### src/rtl/f33m_mult_arbiter.sv
`default_nettype none
`ifndef W3
`define W3 17
`endif
// ============================================================================
// Module   : f33m_mult_arbiter
// Purpose  : Round-robin sharing of one f33m_mult among four requesters,
//            with operand latching, product capture and a done watchdog.
// Revision : 1.0 - initial release
// ============================================================================
module f33m_mult_arbiter #(
  parameter int TMO = 2000
) (
  input  logic                 clk,
  input  logic                 reset,
  input  logic [3:0]           req,
  input  logic [4*(`W3+1)-1:0] a_bus,
  input  logic [4*(`W3+1)-1:0] b_bus,
  output logic [3:0]           gnt,
  output logic [3:0]           ack,
  output logic [`W3:0]         c,
  output logic                 busy,
  output logic                 err,
  output logic                 mult_reset,
  output logic [`W3:0]         mult_a,
  output logic [`W3:0]         mult_b,
  input  logic [`W3:0]         mult_c,
  input  logic                 mult_done
);

  localparam int          C_W        = `W3 + 1;
  localparam logic [15:0] C_CNT_LAST = 16'(TMO - 1);

  typedef enum logic [1:0] {
    S_IDLE  = 2'd0,
    S_START = 2'd1,
    S_WAIT  = 2'd2,
    S_DONE  = 2'd3
  } state_t;

  state_t         r_state;
  state_t         w_state_nxt;
  logic [1:0]     r_ptr;
  logic [1:0]     w_ptr_nxt;
  logic [15:0]    r_cnt;
  logic [15:0]    w_cnt_nxt;
  logic [3:0]     r_gnt;
  logic [3:0]     w_gnt_nxt;
  logic [3:0]     r_ack;
  logic [3:0]     w_ack_nxt;
  logic [C_W-1:0] r_c;
  logic [C_W-1:0] w_c_nxt;
  logic           r_busy;
  logic           w_busy_nxt;
  logic           r_err;
  logic           w_err_nxt;
  logic           r_mult_reset;
  logic           w_mult_reset_nxt;
  logic [C_W-1:0] r_mult_a;
  logic [C_W-1:0] w_mult_a_nxt;
  logic [C_W-1:0] r_mult_b;
  logic [C_W-1:0] w_mult_b_nxt;

  logic           w_found;
  logic [1:0]     w_win;
  logic [1:0]     w_idx;
  logic [C_W-1:0] w_a_win;
  logic [C_W-1:0] w_b_win;

  // Search starts just after the last winner so every requester gets a turn.
  always_comb begin
    w_found = 1'b0;
    w_win   = r_ptr;
    w_idx   = 2'd0;
    for (int k = 1; k <= 4; k++) begin
      w_idx = r_ptr + 2'(k);
      if (!w_found && req[w_idx]) begin
        w_found = 1'b1;
        w_win   = w_idx;
      end
    end
  end

  assign w_a_win = a_bus[int'(w_win)*C_W +: C_W];
  assign w_b_win = b_bus[int'(w_win)*C_W +: C_W];

  always_comb begin
    w_state_nxt      = r_state;
    w_ptr_nxt        = r_ptr;
    w_cnt_nxt        = r_cnt;
    w_gnt_nxt        = r_gnt;
    w_ack_nxt        = 4'b0000;
    w_c_nxt          = r_c;
    w_err_nxt        = r_err;
    w_mult_reset_nxt = 1'b1;
    w_mult_a_nxt     = r_mult_a;
    w_mult_b_nxt     = r_mult_b;

    case (r_state)
      S_IDLE: begin
        if (w_found) begin
          w_state_nxt  = S_START;
          w_gnt_nxt    = 4'b0001 << w_win;
          w_ptr_nxt    = w_win;
          w_mult_a_nxt = w_a_win;
          w_mult_b_nxt = w_b_win;
        end
      end
      S_START: begin
        w_cnt_nxt        = 16'd0;
        w_mult_reset_nxt = 1'b0;
        w_state_nxt      = S_WAIT;
      end
      S_WAIT: begin
        w_cnt_nxt = r_cnt + 16'd1;
        if (mult_done) begin
          w_c_nxt     = mult_c;
          w_ack_nxt   = 4'b0001 << r_ptr;
          w_state_nxt = S_DONE;
        end else if (r_cnt == C_CNT_LAST) begin
          // Abort keeps the previous product so downstream sees stale but valid data.
          w_err_nxt   = 1'b1;
          w_ack_nxt   = 4'b0001 << r_ptr;
          w_state_nxt = S_DONE;
        end else begin
          w_mult_reset_nxt = 1'b0;
        end
      end
      S_DONE: begin
        w_gnt_nxt   = 4'b0000;
        w_state_nxt = S_IDLE;
      end
      default: begin
        w_state_nxt = S_IDLE;
      end
    endcase

    w_busy_nxt = (w_state_nxt != S_IDLE);
  end

  always_ff @(posedge clk or negedge reset) begin
    if (!reset) begin
      r_state      <= S_IDLE;
      r_ptr        <= 2'd3;
      r_cnt        <= 16'd0;
      r_gnt        <= 4'b0000;
      r_ack        <= 4'b0000;
      r_c          <= '0;
      r_busy       <= 1'b0;
      r_err        <= 1'b0;
      r_mult_reset <= 1'b1;
      r_mult_a     <= '0;
      r_mult_b     <= '0;
    end else begin
      r_state      <= w_state_nxt;
      r_ptr        <= w_ptr_nxt;
      r_cnt        <= w_cnt_nxt;
      r_gnt        <= w_gnt_nxt;
      r_ack        <= w_ack_nxt;
      r_c          <= w_c_nxt;
      r_busy       <= w_busy_nxt;
      r_err        <= w_err_nxt;
      r_mult_reset <= w_mult_reset_nxt;
      r_mult_a     <= w_mult_a_nxt;
      r_mult_b     <= w_mult_b_nxt;
    end
  end

  assign gnt        = r_gnt;
  assign ack        = r_ack;
  assign c          = r_c;
  assign busy       = r_busy;
  assign err        = r_err;
  assign mult_reset = r_mult_reset;
  assign mult_a     = r_mult_a;
  assign mult_b     = r_mult_b;

endmodule
`default_nettype wire

### config.mk
export PLATFORM = asap7
export DESIGN_NAME = f33m_mult_arbiter
export DESIGN_NICKNAME = d
export VERILOG_FILES = /design/src/rtl/f33m_mult_arbiter.sv
export SDC_FILE = /design/constraint.sdc
export NUM_CORES = 1
export LEC_CHECK = 0
export BUFFER_PORTS_ARGS = -buffer_cell BUFx2_ASAP7_75t_R
export CAP_MARGIN = 5
export CORE_ASPECT_RATIO = 1.25
export CORE_UTILIZATION = 54
export CORNER = TC
export CTS_CLUSTER_DIAMETER = 30
export CTS_CLUSTER_SIZE = 24
export DETAILED_ROUTE_END_ITERATION = 6
export PLACE_DENSITY_LB_ADDON = 0.1
export SKIP_LAST_GASP = 1
export SLEW_MARGIN = 20
export SYNTH_ARGS = -nofsm -noshare
export SYNTH_HDL_FRONTEND = slang
export SYNTH_SLANG_ARGS = --single-unit
### constraint.sdc
# times in ps, capacitances in fF
create_clock -name clk -period 810 [get_ports clk]
set_clock_uncertainty 5 [all_clocks]
set_input_delay 162 -clock clk [delete_from_list [all_inputs] [get_ports clk]]
set_output_delay 162 -clock clk [all_outputs]
set_load 10 [all_outputs]
# Yosys cells after proc, flatten, opt, wreduce, memory -nomap -nowiden
# Cells that the tools add are included.
[totals]
output_inout_bits = 65
inputBits = 169
register_bits = 85
[classes]
mul = 1
n_shift = 4
n_reduce_logical = 14
order_cmp = 4
n_mux = 29
eq_ne = 5
addsub = 4
bitwise_logic = 1
[ops]
columns = ["op", "count"]
rows = [
  ["indexed part select 72 x 32 -> 18 bit", 1],
  ["indexed part select 72 x 8 -> 18 bit", 1],
  ["case mux 16 bit (2 select lines)", 1],
  ["adder 16 x 1 -> 16 bit, second input constant", 1],
  ["== test 16 x 11 -> 1 bit, second input constant", 1],
  ["two-way mux 4 bit", 4],
  ["two-way mux 2 bit", 7],
  ["< comparator 2 x 3 -> 1 bit, second input constant", 4],
  ["two-way mux 1 bit", 10],
  ["binary-select mux 1 bit (select 2 bit)", 4],
  ["case mux 2 bit (4 select lines)", 1],
  ["case mux 4 bit (2 select lines)", 1],
  ["<< shifter 1 x 2 -> 4 bit, first input constant", 2],
  ["multiplier 2 x 4 -> 6 bit, second input constant", 1],
  ["AND reduction 2 bit", 3],
  ["nonzero test 2 bit", 3],
  ["adder 2 bit, second input constant", 2],
  ["== test 2 bit, second input constant", 2],
  ["logical AND 1 bit", 3],
  ["zero test 1 bit", 3],
  ["AND reduction 3 bit", 1],
  ["adder 2 x 1 -> 2 bit, second input constant", 1],
  ["== test 2 x 1 -> 1 bit, second input constant", 1],
  ["zero test 2 bit", 1],
  ["3 further kinds", 3],
]

# Longest topological paths before layout
# Gate-level depths: netlist of the first run.
[logic_depth]
ltp_word = 16
mapped_depth = 9
ltp_nobuf = 6

# Worst setup path after synthesis of the first run
# Ideal clock, no wire load.
[synth_path]
path_kind = "input port to flip-flop"
start = "in req[3]"
end = "reg r_ptr[0]"
slack_ps = 428.1
setup_ps = 18.9
path_stages = 6
required_ps = 786.1
path_buffers = 2
t_arrival_ps = 358.0
cell_sequence = "OR4x1 > AND3x1 > BUFx2 > BUFx2 > NAND2x1 > OA21x2"
[synth_via]
elab_chain_cells = 13
elab_cells_between_ends = 23
cone_classes = "16 x mux; 7 x reduce/logical"
[synth_rtl]
columns = ["item", "line", "rtl"]
rows = [
  ["from (decl)", "16", "input logic [3:0] req,"],
  ["binary-select mux 1 bit (select 2 bit)", "77", "if (!w_found && req[w_idx]) begin"],
  ["two-way mux 1 bit (implied by the code)", "77", ""],
  ["two-way mux 1 bit", "77", ""],
  ["zero test 1 bit", "77", ""],
  ["logical AND 1 bit", "77", ""],
  ["two-way mux 1 bit", "77", ""],
  ["zero test 1 bit", "77", ""],
  ["logical AND 1 bit", "77", ""],
  ["two-way mux 1 bit", "77", ""],
  ["zero test 1 bit", "77", ""],
  ["logical AND 1 bit", "77", ""],
  ["two-way mux 1 bit", "77", ""],
  ["AND reduction 2 bit (no source line)", "-", ""],
  ["to (signal assigned)", "156", "r_ptr <= w_ptr_nxt;"],
  ["to (decl)", "43", "logic [1:0] r_ptr;"],
]
# Parallel ways exist; a longest one is shown, timed or not. The select of a mux whose other input is x is not followed.
# A chain may end at the register's enable or synchronous reset.

# Worst setup path after layout of the first run
[layout_path]
start = "in req[3]"
end = "reg r_mult_b[17], in the netlist mult_b[17]"
[layout_via]
elab_chain_cells = 14
elab_cells_between_ends = 25
cone_classes = "1 x mul; 1 x shift; 16 x mux; 7 x reduce/logical"
[layout_rtl]
columns = ["item", "line", "rtl"]
rows = [
  ["binary-select mux 1 bit (select 2 bit)", "77", ""],
  ["two-way mux 1 bit (implied by the code)", "77", ""],
  ["two-way mux 1 bit", "77", ""],
  ["zero test 1 bit", "77", ""],
  ["logical AND 1 bit", "77", ""],
  ["two-way mux 1 bit", "77", ""],
  ["zero test 1 bit", "77", ""],
  ["logical AND 1 bit", "77", ""],
  ["two-way mux 1 bit", "77", ""],
  ["zero test 1 bit", "77", ""],
  ["logical AND 1 bit", "77", ""],
  ["two-way mux 2 bit", "77", ""],
  ["multiplier 2 x 4 -> 6 bit", "85", "assign w_b_win = b_bus[int'(w_win)*C_W +: C_W];"],
  ["indexed part select 72 x 8 -> 18 bit", "85", ""],
  ["to (signal assigned)", "165", "r_mult_b <= w_mult_b_nxt;"],
  ["to (decl)", "61", "logic [C_W-1:0] r_mult_b;"],
]
# Parallel ways exist; a longest one is shown, timed or not. The select of a mux whose other input is x is not followed.

==> PnR_summary.wiki, run 1 <==
{| class="wikitable"
! Metric !! Value
|-
| Outcome || finished clean
|-
| Sequential element share of the synthesized area || 0.436
|-
| Maximum capacitance violations || 0
|-
| Fmax achieved || roughly 2300 MHz
|-
| Count of final setup violators || 0
|-
| Average cell area after synthesis || 0.128 um^2
|-
| Worst setup path class || primary input to register
|-
| Top FF cell, synth || DFFASRHQNx1_ASAP7_75t_R
|-
| RR Endpoint || r_cnt[15]
|-
| Clock edge transition at the registers on the reported setup and hold paths || approximately 26 ps
|-
| Highest routed metal layer || M7
|-
| Total track usage || 0.112
|-
| IO Count || around 230
|-
| Start point of the critical path || req[3]
|-
| Pin count of the biggest net entering global routing || 86
|-
| Post-detailed-route DRC marker count || 0
|-
| Area share of the leading cell type in the synthesized netlist || 0.436
|-
| Later-pin clock latency in the skew report || 64 ps
|-
| R2R depth || 6
|-
| CTS tree || done
|-
| Critical path arrival || 484 ps
|-
| Biggest area contributors in the synthesized netlist || DFFASRHQNx1_ASAP7_75t_R, AO21x1_ASAP7_75t_R, AND2x2_ASAP7_75t_R
|-
| Summed instance area of the synthesized netlist || 73.8 um^2
|-
| Post-route setup slack || 377 ps
|-
| Cells resized by post-CTS repair || 0
|-
| Number of setup buffers added after CTS || 0
|-
| Setup total negative slack || 0 ps
|-
| Initial DRT Pass Iterations || 6
|-
| Minimum clock period after layout || ~430 ps
|-
| Startpoint type of the worst setup path || primary input
|-
| Type of the tightest min-delay check || register to register
|-
| Final non-filler cell area || 97.3 um^2
|-
| Placement-stage worst setup slack || 308 ps
|-
| M3 wire length || ~770 um
|-
| Antenna diode count || 0
|-
| Unrepaired setup endpoints after global routing || no
|-
| Avg Vias per Cell || roughly 6.4
|-
| Fraction of registers with async set/reset || 1.00
|-
| Total congestion overflow after global routing || 0
|-
| Hold-fix buffer count after cts || 0
|-
| Count of unique library cells instantiated by Yosys || 27
|-
| Layout cell share with drive strength beyond 1 || 0.425
|-
| Max Buffers Root-to-Sink || 2
|-
| Wire length per cell after detailed routing || between 1.5 and 2 um
|-
| Clk root buf || BUFx4_ASAP7_75t_R
|-
| Area growth syn-to-layout || 31.8%
|-
| Clock sink count || 85
|-
| Num CTS Buffers || 9
|-
| HPWL after DPL || 1350 um
|-
| WL M2 || approximately 530 um
|-
| Top cell type by total area after synthesis || DFFASRHQNx1_ASAP7_75t_R
|-
| # nets final || between 1000 and 1500
|-
| Required time of the worst setup path || approximately 860 ps
|-
| Largest voltage drop on the vdd net || between 4 and 5 mV
|-
| Wire length of the first global-routing pass || approximately 2700 um
|-
| Post-DP Area || between 90 and 100 um^2
|-
| Die X || between 10 and 15 um
|-
| Routed length on M4 || roughly 270 um
|-
| Count of port buffers added during placement || approximately 230
|-
| Count of standard-cell rows || 48
|-
| Worst-case register-to-register setup slack || ~380 ps
|-
| Commonest cells in the netlist || AO21x1_ASAP7_75t_R, INVx1_ASAP7_75t_R, AND2x2_ASAP7_75t_R, DFFASRHQNx1_ASAP7_75t_R, NOR2x1_ASAP7_75t_R
|-
| Number of global-route vias before repair || 6203
|-
| Post-route fraction of the period consumed by the critical path || 0.534
|-
| Core Footprint || approximately 140 um^2
|-
| Worst Setup EP || mult_b[17]
|-
| Number of max-slew violations in the final report || 0
|-
| Antenna viol nets, final || 0
|-
| Routability congestion estimate from global placement || ~0.59
|-
| Synth warnings || 1
|-
| Effective utilization at floorplan || 0.547
|-
| Endpoints failing hold || 0
|-
| Nature of the critical path endpoint || register
|-
| Final wirelength || 1740 um
|-
| Pwr per Cell Area || approximately 8400 nW/um^2
|-
| Max_slew headroom || 0.411
|-
| Number of cells produced by synthesis || 577
|-
| Drt first-iter violations || 193
|-
| Transition time of the tightest slew-check pin || between 150 and 200 ps
|-
| Number of storage elements in the synthesis netlist || between 80 and 90
|-
| Count of vias placed by the detailed router || ~6200
|-
| H-tree lvl count || 3
|-
| Total leakage power || 67.4 nW
|-
| Worst reg2reg startpoint || r_state[0]
|-
| Full die area || approximately 190 um^2
|-
| Most used standard cell by instance count after synthesis || AO21x1_ASAP7_75t_R
|-
| Die Y-Extent || 15.1 um
|-
| CP max FO || 38
|}
[registers in the layout, indices dropped and copies added, names as in the netlist]
name and cells:
ack 4, mult_b 18, r_cnt 16, c 18, mult_reset 1, r_state 2
r_ptr 2, gnt 4, busy 1, err 1, mult_a 18
[metal layers]
layer | vias to the layer above | track usage
M3 | 497 | 0.204
M7 | - | 0.00303
M6 | 2 | 0
M1 | 2425 | -
M4 | 148 | 0.0647
M2 | 3171 | 0.227
M5 | 2 | 0.0622
[worst min path at each step]
stage,startpoint,end,cells after the start
6_report,err,err,2
5_1_grt,err,err,2
4_1_cts,err,err,2
3_5_place_dp,err,err,2
3_3_place_gp,err,err,2
2_1_floorplan,r_cnt[9],r_cnt[9],1
[kinds of logic after synthesis]
kind of cell / Yosys count / share of synthesized area
DFF: 85 / 0.436
buffers and inverters: 134 / 0.0946
other: 1 / 0.000592
xor gates and xnor gates: 2 / 0.00434
and+or+nand+nor: 189 / 0.227
AOI/OAI and AO/OA: 166 / 0.237
[placed cells by master (no fill, tap or decap), types with 3 or more instances in the layout]
master / instances
NAND2x1_ASAP7_75t_R: 7
INVx1_ASAP7_75t_R: 96
AO21x1_ASAP7_75t_R: 102
OR3x1_ASAP7_75t_R: 10
BUFx3_ASAP7_75t_R: 4
AO32x1_ASAP7_75t_R: 8
AND2x2_ASAP7_75t_R: 93
OR5x1_ASAP7_75t_R: 4
BUFx2_ASAP7_75t_R: 232
INVx3_ASAP7_75t_R: 3
OR2x2_ASAP7_75t_R: 10
OA21x2_ASAP7_75t_R: 6
AOI21x1_ASAP7_75t_R: 3
BUFx4_ASAP7_75t_R: 9
AO221x1_ASAP7_75t_R: 35
OR4x1_ASAP7_75t_R: 4
OAI21x1_ASAP7_75t_R: 3
DFFASRHQNx1_ASAP7_75t_R: 85
TIEHIx1_ASAP7_75t_R: 85
NOR2x1_ASAP7_75t_R: 41
AND3x1_ASAP7_75t_R: 17
OA211x2_ASAP7_75t_R: 4
[power breakdown]
group	switching, mW	internal [mW]	leakage (nW)	total [mW]
Clock	0.0426	0.0283	1.87	0.0709
Combinational	0.327	0.196	51.7	0.522
Sequential	0.0390	0.180	13.9	0.219
[worst max-delay path, cell delays in order]
cell and delay (ps):
BUFx2_ASAP7_75t_R 20, OR4x1_ASAP7_75t_R 55, AND3x1_ASAP7_75t_R 29, BUFx3_ASAP7_75t_R 55
AND2x2_ASAP7_75t_R 80, OA21x2_ASAP7_75t_R 38, AO221x1_ASAP7_75t_R 30
[layout make-up]
class / instances / area (um^2)
clock buffers: 10 / 1.12
clock inverters: 5 / 0.423
fillers: 744 / 37.8
inverters: 96 / 4.20
multi-input cells: 357 / 34.6
flip-flops and latches: 85 / 32.2
well taps: 96 / 2.80
tie cells: 85 / 3.72
repair buffers: 240 / 18.2
[stage by stage]
step                std cells  power [mW]  hold WS [ps]   util
global route              974       0.840          64.5  0.720
floorplan                 661       0.657          66.2      -
CTS                       970       0.810          62.1  0.713
detailed placement        955       0.741          62.9  0.702
global placement          955       0.733          62.5  0.702
finish                    974       0.812          62.4  0.720
Power figures use the tool's default switching activity.
==> run 2: changes to the inputs <==
--- a/config.mk
+++ b/config.mk
@@ -5,10 +5,11 @@
 export SDC_FILE = /design/constraint.sdc
 export NUM_CORES = 1
 export LEC_CHECK = 0
+export ABC_AREA = 1
 export BUFFER_PORTS_ARGS = -buffer_cell BUFx2_ASAP7_75t_R
 export CAP_MARGIN = 5
 export CORE_ASPECT_RATIO = 1.25
-export CORE_UTILIZATION = 54
+export CORE_UTILIZATION = 48
 export CORNER = TC
 export CTS_CLUSTER_DIAMETER = 30
 export CTS_CLUSTER_SIZE = 24
==> constraint.sdc (replaced) <==
# times in ps, capacitances in fF
create_clock -name clk -period 390 [get_ports clk]
set_clock_uncertainty 5 [all_clocks]
set_input_delay 78 -clock clk [delete_from_list [all_inputs] [get_ports clk]]
set_output_delay 78 -clock clk [all_outputs]
set_load 10 [all_outputs]
==> PnR_summary.wiki, run 2 <==
{| class="wikitable"
! Metric !! Value
|-
| Number of cells produced by synthesis || 799 (+38%)
|-
| Effective utilization at floorplan || 0.491 (-0.0559)
|-
| Top FF cell, synth || DFFASRHQNx1_ASAP7_75t_R
|-
| IO Count || 234 (unchanged)
|-
| Type of the tightest min-delay check || primary input to asynchronous set/reset pin
|-
| Hold_ws || 12.8 ps (-49.6 ps)
|-
| Largest voltage drop on the vdd net || 8.60 mV (+100%)
|-
| Unrepaired setup endpoints after global routing || no
|-
| Placement-stage worst setup slack || 10.5 ps (-298 ps)
|-
| Leading cell type in the layout, fill and taps excluded || BUFx2_ASAP7_75t_R
|-
| Number of setup buffers added after CTS || 0 (unchanged)
|-
| Nature of the critical path endpoint || register
|-
| Count of standard-cell rows || 57 (+19%)
|-
| Wire length per cell after detailed routing || 1.79 um (+0.16%)
|-
| Number of max-slew violations in the final report || 0 (unchanged)
|-
| Fraction of registers with async set/reset || 1.00 (unchanged)
|-
| Full die area || 258 um^2 (+37%)
|-
| Top cell type by total area after synthesis || DFFASRHQNx1_ASAP7_75t_R
|-
| Outcome || finished clean
|-
| Maximum capacitance violations || 0 (unchanged)
|-
| GRT M4 Usage || 0.0358 (-0.0289)
|-
| Core Footprint || 193 um^2 (+43%)
|-
| Count of vias placed by the detailed router || 7663 (+23%)
|-
| Number of global-route vias before repair || 7431 (+20%)
|-
| Critical path arrival || 422 ps (-62 ps)
|-
| Commonest cells in the netlist || INVx1_ASAP7_75t_R, AOI21x1_ASAP7_75t_R, DFFASRHQNx1_ASAP7_75t_R, AND3x1_ASAP7_75t_R
|-
| Layout cell share with drive strength beyond 1 || 0.303 (-0.122)
|-
| Max_slew headroom || 0.659 (+0.248)
|-
| Fmax achieved || approximately 2600 MHz
|-
| Transition time of the tightest slew-check pin || 109 ps (-79.4 ps)
|-
| Initial DRT Pass Iterations || 3 (-3)
|-
| Total track usage || 0.104 (-0.00877)
|-
| Antenna viol nets, final || 0 (unchanged)
|-
| Final wirelength || 2170 um (+25%)
|-
| Highest-count cells in the layout ignoring fill and taps || BUFx2_ASAP7_75t_R, INVx1_ASAP7_75t_R, AOI21x1_ASAP7_75t_R, DFFASRHQNx1_ASAP7_75t_R, TIEHIx1_ASAP7_75t_R
|-
| Antenna diode count || 0 (unchanged)
|-
| Num CTS Buffers || 9 (unchanged)
|-
| Clk root buf || BUFx4_ASAP7_75t_R
|-
| Routability congestion estimate from global placement || 0.564 (-5.0%)
|-
| Pwr per Cell Area || 23200 nW/um^2 (+180%)
|-
| Most Used Layer, Global Route || M2
|-
| GR Layer Usage M2 || 0.227 (-0.000539)
|-
| Count of port buffers added during placement || 233 (unchanged)
|-
| Count of final setup violators || 0 (unchanged)
|-
| Global routing M3 resource utilization || 0.198 (-0.00604)
|-
| H-tree lvl count || 3 (unchanged)
|-
| Wire length of the first global-routing pass || 3490 um (+27%)
|-
| Hold-fix buffer count after cts || 0 (unchanged)
|-
| Clock sink count || 85 (unchanged)
|-
| Drt first-iter violations || 158 (-18%)
|-
| Max Buffers Root-to-Sink || 2 (unchanged)
|-
| Clock edge transition at the registers on the reported setup and hold paths || 30 ps (+4 ps)
|-
| Count of unique library cells instantiated by Yosys || 31 (+15%)
|-
| Average cell area after synthesis || 0.118 um^2 (-7.4%)
|-
| Total congestion overflow after global routing || 0 (unchanged)
|-
| Layout fillers || 1155 (+55%)
|-
| Worst setup path class || register to register
|-
| Die Y-Extent || 17.7 um (+17%)
|-
| HPWL after DPL || 1660 um (+23%)
|-
| Post-route fraction of the period consumed by the critical path || 0.974
|-
| # nets final || 1266 (+21%)
|-
| Later-pin clock latency in the skew report || 65 ps (about the same)
|-
| Number of storage elements in the synthesis netlist || 85 (unchanged)
|-
| Most used standard cell by instance count after synthesis || INVx1_ASAP7_75t_R
|-
| Summed instance area of the synthesized netlist || 94.6 um^2 (+28%)
|-
| Overall power of the completed layout || 2.77 mW (+240%)
|-
| Synth warnings || 1 (unchanged)
|-
| Post-route setup slack || 10.2 ps (-367 ps)
|-
| Post-detailed-route DRC marker count || 0 (unchanged)
|-
| CP max FO || 52 (+37%)
|-
| Pin count of the biggest net entering global routing || 75 (-13%)
|-
| Total leakage power || 81.7 nW (+21%)
|-
| Avg Vias per Cell || 6.30 (-1.7%)
|-
| CTS tree || done
|-
| Startpoint type of the worst setup path || register
|-
| Endpoints failing hold || 0 (unchanged)
|-
| Area share of the leading cell type in the synthesized netlist || 0.341 (-0.0959)
|-
| Setup total negative slack || 0 ps (unchanged)
|-
| Required time of the worst setup path || 432 ps (-429 ps)
|-
| Die X || 14.6 um (+17%)
|-
| Area growth syn-to-layout || 26.5%
|-
| Biggest area contributors in the synthesized netlist || DFFASRHQNx1_ASAP7_75t_R, AOI21x1_ASAP7_75t_R, INVx1_ASAP7_75t_R
|-
| Sequential element share of the synthesized area || 0.341 (-0.0959)
|-
| Minimum clock period after layout || ~380 ps
|}
run 2: final cells by class:
type / instances / area, um^2 / share of cell area
Multi-Input combinational cell: 490 / 50.5 / 0.422
Sequential cell: 85 / 32.2 / 0.269
Timing Repair Buffer: 253 / 20.3 / 0.170
Inverter: 173 / 7.65 / 0.0639
Tie cell: 85 / 3.72 / 0.0310
Tap cell: 114 / 3.32 / 0.0278
Clock buffer: 11 / 1.30 / 0.0108
Clock inverter: 5 / 0.700 / 0.00584
run 2: worst paths after layout:
path,from,depth (start not counted),slack [ps],endpoint
max in group asynchronous,reset,2,267,r_cnt[7]
hold / removal,reset,1,13,mult_b[9]
hold reg to reg,gnt[2],1,50,gnt[2]
setup / recovery,r_ptr[0],11,10,mult_b[0]
setup reg to reg,r_ptr[0],11,10,mult_b[0]
min in group clk,mult_c[10],3,36,c[10]
run 2: repair_timing:
item	4_1_cts	5_1_grt
endpoints found under the hold margin	0	0
setup endpoints to repair	0	23
resized for setup	0	4
run 2: kinds of logic (layout without fill, tap and decap cells):
group,Yosys count,in the layout,synth area share
compound gates,237,237,0.288
xor+xnor,4,4,0.00678
buf+inv,223,442,0.127
flops,85,85,0.341
other cells,1,85,0.000462
simple gates,249,249,0.238
run 2: through the flow:
stage	utilization	instance area (um^2)	instances
after floorplan	-	98.3	883
after CTS	0.618	119	1215
after global routing	0.621	120	1216
after global placement	0.608	117	1199
final	0.621	120	1216
after detailed placement	0.608	117	1199
run 2: routing by layer:
| layer | wire length, um | share of wire | vias up |
|---|---|---|---|
| M2 | 764 | 0.35 | 3997 |
| M6 | 0 | 0 | 0 |
| M5 | 155 | 0.071 | 0 |
| M1 | - | - | 3025 |
| M4 | 258 | 0.12 | 145 |
| M3 | 994 | 0.46 | 496 |
| M7 | 0 | 0 | - |
run 2: critical path, cell delays in order (launching register included):
cell                     delay [ps]
DFFASRHQNx1_ASAP7_75t_R          62
BUFx6f_ASAP7_75t_R               29
INVx4_ASAP7_75t_R                23
NAND2x2_ASAP7_75t_R              20
NAND2x2_ASAP7_75t_R              14
NAND2x1_ASAP7_75t_R              19
OAI21x1_ASAP7_75t_R              27
NAND3x2_ASAP7_75t_R              33
BUFx12f_ASAP7_75t_R              34
AND3x1_ASAP7_75t_R               40
OAI21x1_ASAP7_75t_R              12
AOI21x1_ASAP7_75t_R              13
run 2: power breakdown:
part | internal, mW | total [mW] | leakage (nW) | switching, mW
combinational | 0.723 | 2.16 | 65.0 | 1.44
sequential | 0.392 | 0.443 | 14.5 | 0.0515
clock | 0.0686 | 0.168 | 2.22 | 0.0994
==> run 3: changes to the inputs <==
--- a/config.mk
+++ b/config.mk
@@ -6,14 +6,14 @@
 export NUM_CORES = 1
 export LEC_CHECK = 0
 export ABC_AREA = 1
-export BUFFER_PORTS_ARGS = -buffer_cell BUFx2_ASAP7_75t_R
 export CAP_MARGIN = 5
 export CORE_ASPECT_RATIO = 1.25
-export CORE_UTILIZATION = 48
+export CORE_UTILIZATION = 55
 export CORNER = TC
 export CTS_CLUSTER_DIAMETER = 30
 export CTS_CLUSTER_SIZE = 24
 export DETAILED_ROUTE_END_ITERATION = 6
+export DONT_BUFFER_PORTS = 1
 export PLACE_DENSITY_LB_ADDON = 0.1
 export SKIP_LAST_GASP = 1
 export SLEW_MARGIN = 20
==> PnR_summary.wiki, run 3 (synthesis gave the netlist of run 2 again) <==
{| class="wikitable"
! Metric !! Value
|-
| Outcome || finished clean
|-
| Post-detailed-route DRC marker count || 0 (unchanged)
|-
| Start point of the critical path || r_ptr[0]
|-
| Wire length per cell after detailed routing || 2.10 um (+18%)
|-
| Max Buffers Root-to-Sink || 2 (unchanged)
|-
| M3 wire length || 1020 um (+2.6%)
|-
| Count of port buffers added during placement || 0 (-100%)
|-
| Clock edge transition at the registers on the reported setup and hold paths || 29 ps (about the same)
|-
| Antenna diode count || 0 (unchanged)
|-
| Number of max-slew violations in the final report || 0 (unchanged)
|-
| HP Start || mult_done
|-
| Avg Vias per Cell || 6.96 (+11%)
|-
| # nets final || 1045 (-17%)
|-
| Post-route fraction of the period consumed by the critical path || 0.990 (+0.0166)
|-
| Utilization of the core after routing || 0.608 (-0.0128)
|-
| Critical path arrival || 430 ps (+8 ps)
|-
| Max_slew headroom || 0.461 (-0.198)
|-
| Routability congestion estimate from global placement || 0.580 (+2.8%)
|-
| Initial DRT Pass Iterations || 4 (+1)
|-
| Die Y-Extent || 16.7 um (-5.8%)
|-
| Endpoints failing hold || 0 (unchanged)
|-
| Final non-filler cell area || 103 um^2 (-14%)
|-
| H-tree lvl count || 3 (unchanged)
|-
| Count of vias placed by the detailed router || 6888 (-10%)
|-
| Leading cell type in the layout, fill and taps excluded || INVx1_ASAP7_75t_R
|-
| Total track usage || 0.110 (+0.00679)
|-
| Unrepaired setup endpoints after global routing || yes
|-
| HPWL after DPL || 1630 um (-2.0%)
|-
| WL M2 || 658 um (-14%)
|-
| Highest-count cells in the layout ignoring fill and taps || INVx1_ASAP7_75t_R, AOI21x1_ASAP7_75t_R, DFFASRHQNx1_ASAP7_75t_R, TIEHIx1_ASAP7_75t_R, AND3x1_ASAP7_75t_R
|-
| Layout cell share with drive strength beyond 1 || 0.125 (-0.178)
|-
| Die X || 13.7 um (-5.7%)
|-
| IO Count || 234 (unchanged)
|-
| Pin count of the biggest net entering global routing || 88 (+17%)
|-
| Clk root buf || BUFx4_ASAP7_75t_R
|-
| Clock sink count || 85 (unchanged)
|-
| Fmax achieved || 2590 MHz (-1.7%)
|-
| Post-DP Area || 100 um^2 (-15%)
|-
| Number of global-route vias before repair || 6637 (-11%)
|-
| Type of the tightest min-delay check || primary input to register
|-
| Wire length of the first global-routing pass || 3260 um (-6.8%)
|-
| Worst setup path class || register to register
|-
| Startpoint type of the worst setup path || register
|-
| Number of placed instances with taps included || 962 (-20%)
|-
| Later-pin clock latency in the skew report || 66 ps (about the same)
|-
| Nature of the critical path endpoint || register
|-
| Num CTS Buffers || 9 (unchanged)
|-
| Maximum capacitance violations || 0 (unchanged)
|-
| Full die area || 229 um^2 (-11%)
|-
| Hold_ws || 12.5 ps (-0.267 ps)
|-
| Layout fillers || 956 (-17%)
|-
| Count of standard-cell rows || 54 (-5.3%)
|-
| Worst reg2reg startpoint || r_ptr[0]
|-
| Minimum clock period after layout || 386 ps (+6.48 ps)
|-
| Effective utilization at floorplan || 0.556 (+0.0656)
|-
| Antenna viol nets, final || 0 (unchanged)
|-
| Final wirelength || 2080 um (-4.4%)
|-
| Count of final setup violators || 0 (unchanged)
|-
| CP max FO || 87 (+67%)
|-
| Routed length on M4 || 235 um (-8.9%)
|-
| Drt first-iter violations || 157 (-0.63%)
|-
| Transition time of the tightest slew-check pin || 173 ps (+63.5 ps)
|-
| Area growth syn-to-layout || 9.32%
|-
| CTS tree || done
|-
| Required time of the worst setup path || 434 ps (+2 ps)
|-
| Core Footprint || 170 um^2 (-12%)
|-
| Total congestion overflow after global routing || 0 (unchanged)
|-
| Number of standard cells in the final layout excluding fillers || 989 (-19%)
|}
[run 3: metal layers]
| metal | vias up | share of wire | global-route usage |
|---|---|---|---|
| M4 | 167 | 0.11 | 0.0452 |
| M6 | 0 | 0 | 0 |
| M3 | 474 | 0.49 | 0.221 |
| M1 | 2583 | - | - |
| M2 | 3664 | 0.32 | 0.221 |
| M7 | - | 0 | 0 |
| M5 | 0 | 0.078 | 0.0561 |
[run 3: worst paths after layout]
check,endpoint,slack (ps),cells past startpoint
hold reg to reg,err,51,1
max in group asynchronous,mult_reset,256,2
setup / recovery,mult_a[0],4,11
setup reg to reg,mult_a[0],4,11
hold / removal,err,13,2
min in group asynchronous,mult_b[7],19,2
[run 3: critical path, stage by stage, from the launching register on]
cell,delay [ps]
DFFASRHQNx1_ASAP7_75t_R,63
BUFx6f_ASAP7_75t_R,29
INVx4_ASAP7_75t_R,19
NAND2x2_ASAP7_75t_R,19
NAND2x2_ASAP7_75t_R,14
NAND2x1_ASAP7_75t_R,20
OAI21x1_ASAP7_75t_R,27
NAND3x2_ASAP7_75t_R,35
BUFx24_ASAP7_75t_R,42
AND3x1_ASAP7_75t_R,41
OAI21x1_ASAP7_75t_R,12
AOI21x1_ASAP7_75t_R,14
[run 3: repair_timing]
item | in CTS | in global routing
setup buffers | 0 | 8
setup endpoints to repair | 0 | 36
hold endpoints to repair | 86 | 2
hold buffers | 2 | 1
[run 3: metrics by stage]
step                setup TNS [ps]  setup slack (ps)
floorplan                        0              37.1
global placement                 0              20.7
detailed placement               0              11.9
CTS                              0              10.2
global route                 -50.1             -5.79
finish                           0              3.74
[run 3: final cells by class]
type | count | area [um^2] | area share
Multi-Input combinational cell | 490 | 50.3 | 0.487
Sequential cell | 85 | 32.2 | 0.311
Inverter | 173 | 7.65 | 0.0740
Timing Repair Buffer | 32 | 4.20 | 0.0406
Tie cell | 85 | 3.72 | 0.0359
Tap cell | 108 | 3.15 | 0.0304
Clock buffer | 10 | 1.12 | 0.0109
Clock inverter | 6 | 1.05 | 0.0101
Power of run 3 is left out: the tool's default activity adds up to more than one toggle a clock period on the data nets, which glitch-free logic cannot reach.
